`config.mk`:
```
export PLATFORM = asap7
export DESIGN_NAME = rom_ctrl_hash_feeder
export DESIGN_NICKNAME = d
export VERILOG_FILES = /design/src/rtl/rom_ctrl_pkg.sv /design/src/rtl/rom_ctrl_digest_cmp.sv /design/src/rtl/rom_ctrl_hash_feeder.sv
export SDC_FILE = /design/constraint.sdc
export NUM_CORES = 1
export LEC_CHECK = 0
export ABC_AREA = 1
export BUFFER_PORTS_ARGS = -buffer_cell BUFx4_ASAP7_75t_R
export CAP_MARGIN = 10
export CORE_MARGIN = 1
export CORE_UTILIZATION = 33
export CORNER = TC
export DETAILED_ROUTE_END_ITERATION = 7
export HOLD_SLACK_MARGIN = 8.0
export PLACE_DENSITY = 0.57
export SLEW_MARGIN = 20
export SYNTH_ARGS = -nofsm -noshare
export SYNTH_HDL_FRONTEND = slang
export SYNTH_SLANG_ARGS = --single-unit
```
`constraint.sdc`:
```
# times in ps, capacitances in fF
create_clock -name clk_i -period 710 [get_ports clk_i]
set_clock_uncertainty 10 [all_clocks]
set_input_delay 71 -clock clk_i [delete_from_list [all_inputs] [get_ports clk_i]]
set_output_delay 71 -clock clk_i [all_outputs]
set_load 5 [all_outputs]
```
`src/rtl/rom_ctrl_pkg.sv`:
```
// Shared definitions for the ROM controller: digest geometry, width helper and
// the hash feeder state encoding.
package rom_ctrl_pkg;

    localparam int DigestWords = 8;
    localparam int DigestWidth = DigestWords * 32;

    // Bits needed to index n items; never less than one.
    function automatic int vbits(input int n);
        return (n <= 1) ? 1 : $clog2(n);
    endfunction

    // Pairwise Hamming distance >= 3 so a single upset cannot land on a legal state.
    typedef enum logic [5:0] {
        FsHashing    = 6'b101100,
        FsReadTop    = 6'b010101,
        FsWaitDigest = 6'b011010,
        FsCompare    = 6'b100011,
        FsDone       = 6'b110000,
        FsError      = 6'b001111
    } feeder_state_e;

endpackage

```
`src/rtl/rom_ctrl_digest_cmp.sv`:
```
// Sequential digest comparator: while start_i is held it checks one word per
// cycle and accumulates a sticky mismatch flag.
module rom_ctrl_digest_cmp
    import rom_ctrl_pkg::*;
#(
    parameter int Words = DigestWords,
    parameter int Width = 32
) (
    input  logic                     clk_i,
    input  logic                     rst_ni,
    input  logic                     start_i,
    input  logic [Words*Width-1:0]   exp_i,
    input  logic [Words*Width-1:0]   dig_i,
    output logic                     done_o,
    output logic                     match_o
);

    localparam int IdxW = vbits(Words);
    localparam logic [IdxW-1:0] LastIdx = IdxW'(Words - 1);

    logic [Width-1:0] exp_w [Words];
    logic [Width-1:0] dig_w [Words];

    for (genvar gi = 0; gi < Words; gi++) begin : g_split
        assign exp_w[gi] = exp_i[gi*Width +: Width];
        assign dig_w[gi] = dig_i[gi*Width +: Width];
    end

    logic [IdxW-1:0] idx_q, idx_d;
    logic            mismatch_q, mismatch_d;

    // The index saturates on the last word so it can never select past the buffer.
    always_comb begin
        idx_d      = idx_q;
        mismatch_d = mismatch_q;
        if (start_i) begin
            mismatch_d = mismatch_q | (exp_w[idx_q] != dig_w[idx_q]);
            if (idx_q != LastIdx) begin
                idx_d = idx_q + 1'b1;
            end
        end
    end

    always_ff @(posedge clk_i or negedge rst_ni) begin
        if (!rst_ni) begin
            idx_q      <= '0;
            mismatch_q <= 1'b0;
        end else begin
            idx_q      <= idx_d;
            mismatch_q <= mismatch_d;
        end
    end

    assign done_o  = start_i && (idx_q == LastIdx);
    assign match_o = ~mismatch_q;

endmodule

```
`src/rtl/rom_ctrl_hash_feeder.sv`:
```
// Streams non-top ROM words to KMAC, captures the top words as the expected
// digest, then compares it against the KMAC digest and reports the verdict.
module rom_ctrl_hash_feeder
    import rom_ctrl_pkg::*;
#(
    parameter int RomDepth    = 16,
    parameter int RomTopCount = DigestWords,
    parameter int DataWidth   = 32
) (
    input  logic                             clk_i,
    input  logic                             rst_ni,
    input  logic [DataWidth-1:0]             rom_data_i,
    input  logic                             rom_vld_i,
    input  logic [vbits(RomDepth)-1:0]       data_addr_i,
    input  logic                             data_last_nontop_i,
    input  logic                             ctr_done_i,
    output logic                             data_rdy_o,
    output logic                             kmac_vld_o,
    output logic [DataWidth-1:0]             kmac_data_o,
    output logic                             kmac_last_o,
    input  logic                             kmac_rdy_i,
    input  logic                             kmac_digest_vld_i,
    input  logic [RomTopCount*DataWidth-1:0] kmac_digest_i,
    output logic                             done_o,
    output logic                             good_o,
    output logic                             alert_o
);

    localparam int AddrW = vbits(RomDepth);
    localparam logic [AddrW-1:0] TopStart = AddrW'(RomDepth - RomTopCount);

    feeder_state_e state_q, state_d;

    logic [RomTopCount-1:0][DataWidth-1:0] exp_q;
    logic [RomTopCount*DataWidth-1:0]      dig_q;
    logic                                  dig_valid_q;
    logic                                  ctr_done_seen_q;

    logic                   capture_en;
    logic                   dig_accept;
    logic                   cmp_start;
    logic                   cmp_done;
    logic                   cmp_match;
    logic [AddrW-1:0]       addr_off;
    logic [RomTopCount-1:0] exp_we;

    assign addr_off = data_addr_i - TopStart;

    for (genvar gi = 0; gi < RomTopCount; gi++) begin : g_exp_we
        assign exp_we[gi] = capture_en && (addr_off == AddrW'(gi));
    end

    always_comb begin
        state_d     = state_q;
        kmac_vld_o  = 1'b0;
        kmac_data_o = '0;
        kmac_last_o = 1'b0;
        data_rdy_o  = 1'b0;
        done_o      = 1'b0;
        good_o      = 1'b0;
        alert_o     = 1'b0;
        capture_en  = 1'b0;
        dig_accept  = 1'b0;
        cmp_start   = 1'b0;

        case (state_q)
            FsHashing: begin
                kmac_vld_o  = rom_vld_i;
                kmac_data_o = rom_data_i;
                kmac_last_o = rom_vld_i & data_last_nontop_i;
                data_rdy_o  = kmac_rdy_i;
                if (kmac_vld_o && kmac_rdy_i && kmac_last_o) begin
                    state_d = FsReadTop;
                end
                if (kmac_digest_vld_i || ctr_done_i) begin
                    state_d = FsError;
                end
            end
            FsReadTop: begin
                data_rdy_o = 1'b1;
                capture_en = rom_vld_i && (data_addr_i >= TopStart);
                dig_accept = kmac_digest_vld_i && !dig_valid_q;
                if (ctr_done_i) begin
                    state_d = FsWaitDigest;
                end
            end
            FsWaitDigest: begin
                dig_accept = kmac_digest_vld_i && !dig_valid_q;
                if (dig_valid_q || dig_accept) begin
                    state_d = FsCompare;
                end
            end
            FsCompare: begin
                cmp_start = 1'b1;
                if (cmp_done) begin
                    state_d = FsDone;
                end
            end
            FsDone: begin
                done_o = 1'b1;
                good_o = cmp_match;
            end
            FsError: begin
                done_o  = 1'b1;
                alert_o = 1'b1;
            end
            default: state_d = FsError;
        endcase

        // Once the counter has reported done it must keep reporting it.
        if (state_q != FsDone && state_q != FsError && ctr_done_seen_q && !ctr_done_i) begin
            state_d = FsError;
        end
    end

    always_ff @(posedge clk_i or negedge rst_ni) begin
        if (!rst_ni) begin
            state_q         <= FsHashing;
            exp_q           <= '0;
            dig_q           <= '0;
            dig_valid_q     <= 1'b0;
            ctr_done_seen_q <= 1'b0;
        end else begin
            state_q <= state_d;
            for (int i = 0; i < RomTopCount; i++) begin
                if (exp_we[i]) begin
                    exp_q[i] <= rom_data_i;
                end
            end
            if (dig_accept) begin
                dig_q       <= kmac_digest_i;
                dig_valid_q <= 1'b1;
            end
            if (ctr_done_i) begin
                ctr_done_seen_q <= 1'b1;
            end
        end
    end

    rom_ctrl_digest_cmp #(
        .Words (RomTopCount),
        .Width (DataWidth)
    ) u_cmp (
        .clk_i   (clk_i),
        .rst_ni  (rst_ni),
        .start_i (cmp_start),
        .exp_i   (exp_q),
        .dig_i   (dig_q),
        .done_o  (cmp_done),
        .match_o (cmp_match)
    );

endmodule

```
* After elaboration in Yosys (flattened, before gate mapping)
Index checks and enable logic that the tools add are counted. W data, S select, Z words.
Operators by class: $add $sub $neg 2, $lt $le $gt $ge 2, eq/ne operators 23, multiplexer cells 23, bitwise gates (word level) 4, reductions and logical operators 25
Operator list (count):
- $bmux W32 S3 | 2
- $mux W32 | 5
- $mux W6 | 6
- $ne A32 B32 Y1 | 1
- $pmux W6 S5 | 1
- $eq A6 B6 Y1 const B | 3
- $eq A4 B3 Y1 const B | 4
- $logic_and A1 B1 Y1 | 16
- $eq A6 B5 Y1 const B | 2
- $ne A3 B3 Y1 const B | 4
- $eq A4 B2 Y1 const B | 2
- $ge A4 B4 Y1 const B | 2
- $mux W1 | 8
- $eq A6 B4 Y1 const B | 1
- $ne A6 B4 Y1 const B | 1
- $ne A6 B6 Y1 const B | 1
- $reduce_and A5 Y1 | 1
- $eq A4 B1 Y1 const B | 1
- $logic_not A4 Y1 | 1
- $ne A4 B4 Y1 const B | 1
- $not A3 Y4 | 1
- $reduce_or A2 Y1 | 2
- $sub A4 B4 Y4 const B | 1
- $add A3 B1 Y3 const B | 1
- other kinds (9) | 11
Storage, ports and cells: flip-flop bits (word level) 524, output and inout port bits 38, logic and storage cells 93

* Longest topological paths before layout
word-level depth 6, gate-level depth with buffers 15, mapped depth without buffers 12

* Hierarchy
From an unflattened synthesis, not the netlist that was laid out.
Second synthesis, totals: cell total of the unflattened synthesis 3800, area, all modules 480.892 µm²
By module, submodules not included:
- rom_ctrl_hash_feeder | times used 1, cells an instance 2659, area an instance 363.071 µm², sequential area each 197.122 µm²
- rom_ctrl_digest_cmp | times used 1, cells an instance 1141, area an instance 117.821 µm², sequential area each 1.516 µm²

* Worst setup path before layout
No wires, ideal clock.
kind flip-flop to flip-flop, start point reg state_q[0], end point reg exp_q[35] (netlist bit), library setup time 18.8 ps, arrival time 323.9 ps, data required time 681.2 ps, slack 357.2 ps, cell stages (with the launch flop) 11, path buffers 2, path through DFFASRHQNx1 INVx1 AND4x1 AND2x2 AND3x1 INVx1 OR4x1 BUFx3 BUFx3 NAND2x1 OA21x2
Between the ends: longest elaborated chain between the ends 3
RTL lines:
- from (decl) | line rom_ctrl_hash_feeder.sv:32 | feeder_state_e state_q, state_d;
- from (signal assigned) | line rom_ctrl_hash_feeder.sv:118 | state_q <= FsHashing;
- from (signal assigned) | line rom_ctrl_hash_feeder.sv:124 | state_q <= state_d;
- $eq A6 B5 Y1 | line rom_ctrl_hash_feeder.sv:66 | case (state_q)
- $mux W1 | line rom_ctrl_hash_feeder.sv:66
- $logic_and A1 B1 Y1 | line rom_ctrl_hash_feeder.sv:50 | assign exp_we[gi] = capture_en && (addr_off == AddrW'(gi));
- to (signal, indexed assignment) | line rom_ctrl_hash_feeder.sv:127 | exp_q[i] <= rom_data_i;
- to (decl) | line rom_ctrl_hash_feeder.sv:34 | logic [RomTopCount-1:0][DataWidth-1:0] exp_q;
Every way passes these cells. A chain may end at the register's enable or synchronous reset.

* Final worst setup path
start point reg u_cmp.idx_q[0], end point reg u_cmp.mismatch_q
Between the ends: longest elaborated chain between the ends 6, elaborated cells on any way between the ends 9, those cells by class 1 x eq/ne; 6 x mux; 2 x bitwise
RTL lines:
- from (decl) | line rom_ctrl_digest_cmp.sv:29 | logic [IdxW-1:0] idx_q, idx_d;
- from (signal assigned) | line rom_ctrl_digest_cmp.sv:49 | idx_q <= idx_d;
- $not A3 Y4 (not written as such) * | line rom_ctrl_digest_cmp.sv:37 | mismatch_d = mismatch_q | (exp_w[idx_q] != dig_w[idx_q]);
- $bmux W32 S3 | line rom_ctrl_digest_cmp.sv:37
- $mux W32 (not written as such) (2 in series) | line rom_ctrl_digest_cmp.sv:37
- $ne A32 B32 Y1 * | line rom_ctrl_digest_cmp.sv:37
- $or A1 B1 Y1 * | line rom_ctrl_digest_cmp.sv:37
- to (signal assigned) | line rom_ctrl_digest_cmp.sv:50 | mismatch_q <= mismatch_d;
- to (decl) | line rom_ctrl_digest_cmp.sv:30 | logic mismatch_q, mismatch_d;
Every way passes the cells marked *; elsewhere a longest branch is shown, timed or not. The select of a mux whose other input is x is not followed.

==> summary.md <==
| Metric | Value |
|---|---|
| CP required | 778 ps |
| WHS | between 15 and 20 ps |
| Fin crit share | 79.6% |
| Layout Cells excl Fill | 4894 |
| Largest vdd supply drop | 1.77 mV |
| Status | complete, no violations |
| Largest net degree at the start of global routing | 136 |
| Worst path arrival time | 633 ps |
| CP endpoint kind | flip-flop |
| DRT Pass-1 Iters | 6 |
| Core Region | between 1000 and 1500 um2 |
| Initial Utilization | 33.2% |
| # Max-Cap Violations | 0 |
| Mapped cell area | 436 um2 |
| Top Usage Layer GRT | M2 |
| Ant diodes | 0 |
| Share of cells above drive strength 1 | 31.5% |
| Worst-Skew Late Latency | 108 ps |
| Storage element area | 199 um2 |
| Number of distinct library cells after synthesis | 27 |
| HP Start | kmac_digest_i[175] |
| Fillcell total | 6462 |
| Critical path type | flip-flop to flip-flop |
| Routed WL | 12.7 mm |
| Die height | 38.3 um |
| Reg-to-reg startpoint | u_cmp.idx_q[0]$_DFFE_PN0P_ |
| Clk pin slew, worst setup/hold paths | 19 ps |
| Sequential area share after synthesis | a little under half |
| CTS Sinks | 524 |
| Yosys reg bits | 524 |
| Initial drt markers | between 600 and 700 |
| FFs w/ async S/R, synth | 100% |
| # setup viols final | 0 |
| Rows | 134 |
| Syn Inst Count | 3106 |
| Yosys top cell area share | 45.6% |
| Dpl cell area | around 490 um2 |
| Cts hold-fix bufs | 711 |
| Peak Freq | 1770 MHz |
| GP Congestion | 0.560 |
| Final net count | 4833 |
| Global routing usage on M2 | 25.9% |
| Detail Route Antenna Nets | 0 |
| CTS buffer count | 31 |
| Syn. warnings | 1 |
| Area grow syn2layout | 27.8% |
| Top post-synthesis cells by area | DFFASRHQNx1 46%, NOR2x1 11%, AO21x1 7.9%, OAI21x1 7.0%, AOI21x1 6.4% |
| Leakage | approximately 460 nW |
| DR vias | 34300 |
| # DRC | 0 |
| Final slew viol count | 0 |
| Most common cell in the netlist | NOR2x1 |
| Die ar. | 1470 um2 |
| Vias in the first global route | 30600 |
| GRT Total Usage | approximately a tenth |
| Post-placement worst setup slack | around 200 ps |
| Tmin final | 565 ps |
| Total Power | 1.71 mW |
| Synth cell count leaders | 569 x NOR2x1, 524 x DFFASRHQNx1, 393 x AO21x1 |
| Biggest area consumer among synthesized cells | DFFASRHQNx1 |
| Via-to-Cell Ratio | between 7 and 8 |
| First-pass GRT wire length | 18.7 mm |
| Sum Neg Setup Slack | 0 ps |
| Die Wd | 38.3 um |
| Fin util | between 40 and 50% |
| Htree depth | 1 |
| Design area | 557 um2 |
| M4 usage | 1.70% |
| Placed insts | 4114 |
| PortBufs | about 340 |
| RSZ-0062 raised after global routing | false |
| HPWL after DPL | 8.11 mm |
| CTS root buf | BUFx8 |
| Post-CTS Setup Inserts | 0 |
| Max Buffers Root-to-Sink | 3 |
| DR WL/cell | 2.59 um |
| M3 usage | 20.3% |
| Crit-path max FO | 70 |
| Slew headroom | 8.15% |
| Worst slew pin tran | a little under 300 ps |
| # IOs | around 340 |
| Grt total ovfl | 0 |
| Multi-input gate area | ~210 um2 |
| Critical path origin | u_cmp.idx_q[0]$_DFFE_PN0P_ |
| Crit start category | flip-flop |
| Final WS setup | 145 ps |
| CTS tree | done |
| Final Hold Viols | 0 |
| Avg Inst Size Synth | about 0.14 um2 |
| Hold/Removal Path Class | input pin to flip-flop |
| Ys flop type | DFFASRHQNx1 |
| Cell Pwr Density | 3070 nW/um2 |
==> report_power, final <==
group | internal (mW) | switching [mW]
registers | 0.748 | 0.0227
clock network | 0.345 | 0.333
logic | 0.140 | 0.120
==> layout make-up <==
cell class	instances	share of cell area [%]
multi-input combinational	2165	37.5
sequential	524	35.7
timing repair buffer	1114	17.3
tie	524	4.11
clock buffer	43	2.05
tap	336	1.76
inverter	174	1.42
clock inverter	14	0.212
==> flip-flops by register name, indices dropped and copies added, names as in the netlist <==
register / count
ctr_done_seen_q: 1
dig_q: 256
dig_valid_q: 1
exp_q: 256
state_q: 6
u_cmp.idx_q: 3
u_cmp.mismatch_q: 1
==> metal layers <==
metal / wire [um] / vias up
M5: 309 / 0
M2: 5050 / 19600
M4: 1210 / 244
M7: 0 / -
M6: 0 / 0
M1: - / 12400
M3: 6130 / 1984
==> worst max-delay path, cell delays in order (launching register included) <==
cell and delay [ps]:
DFFASRHQNx1 90, BUFx6f 59, BUFx6f 77, NOR2x1 41, OAI21x1 22, AOI21x1 15, NOR2x1 28, XOR2x2 28
NOR2x1 12, NAND2x1 14, NOR2x1 17, NAND2x1 17, NOR2x1 12, OAI21x1 12
==> cells by family after synthesis <==
| family | share of synthesized area (%) |
|---|---|
| DFF | 45.6 |
| xor gates and xnor gates | 1.21 |
| other | 0.0100 |
| AOI/OAI and AO/OA | 24.4 |
| and+or+nand+nor | 22.3 |
| buffers and inverters | 6.57 |
==> cells in the final DEF (no fill, tap or decap), types with 2 or more instances in the layout <==
cell,count
OR4x1,6
NOR2x1,569
AO21x1,393
AND3x1,5
OA21x2,130
INVx4,3
DFFASRHQNx1,524
NAND2x1,299
BUFx24,6
BUFx12f,2
AND5x1,2
BUFx3,28
OAI21x1,262
AND2x2,94
INVx1,165
BUFx16f,28
XOR2x2,33
OR3x1,130
BUFx10,11
INVx2,6
INVx5,4
AOI21x1,239
BUFx4,335
TIEHIx1,524
BUFx8,9
BUFx6f,20
INVx3,8
BUFx2,717
==> final timing paths <==
path	endpoint	slack [ps]	cells past startpoint
worst max-delay path	u_cmp.mismatch_q$_DFFE_PN0P_	145	13
worst min-delay path	dig_q[175]$_DFFE_PN0P_	16	4
worst max register to register	u_cmp.mismatch_q$_DFFE_PN0P_	145	13
worst min register to register	dig_valid_q$_DFFE_PN0P_	45	1
max in group asynchronous	exp_q[33]$_DFFE_PN0P_	534	5
min in group asynchronous	dig_q[122]$_DFFE_PN0P_	17	4
No activity file was read; power rests on OpenSTA's default activity.
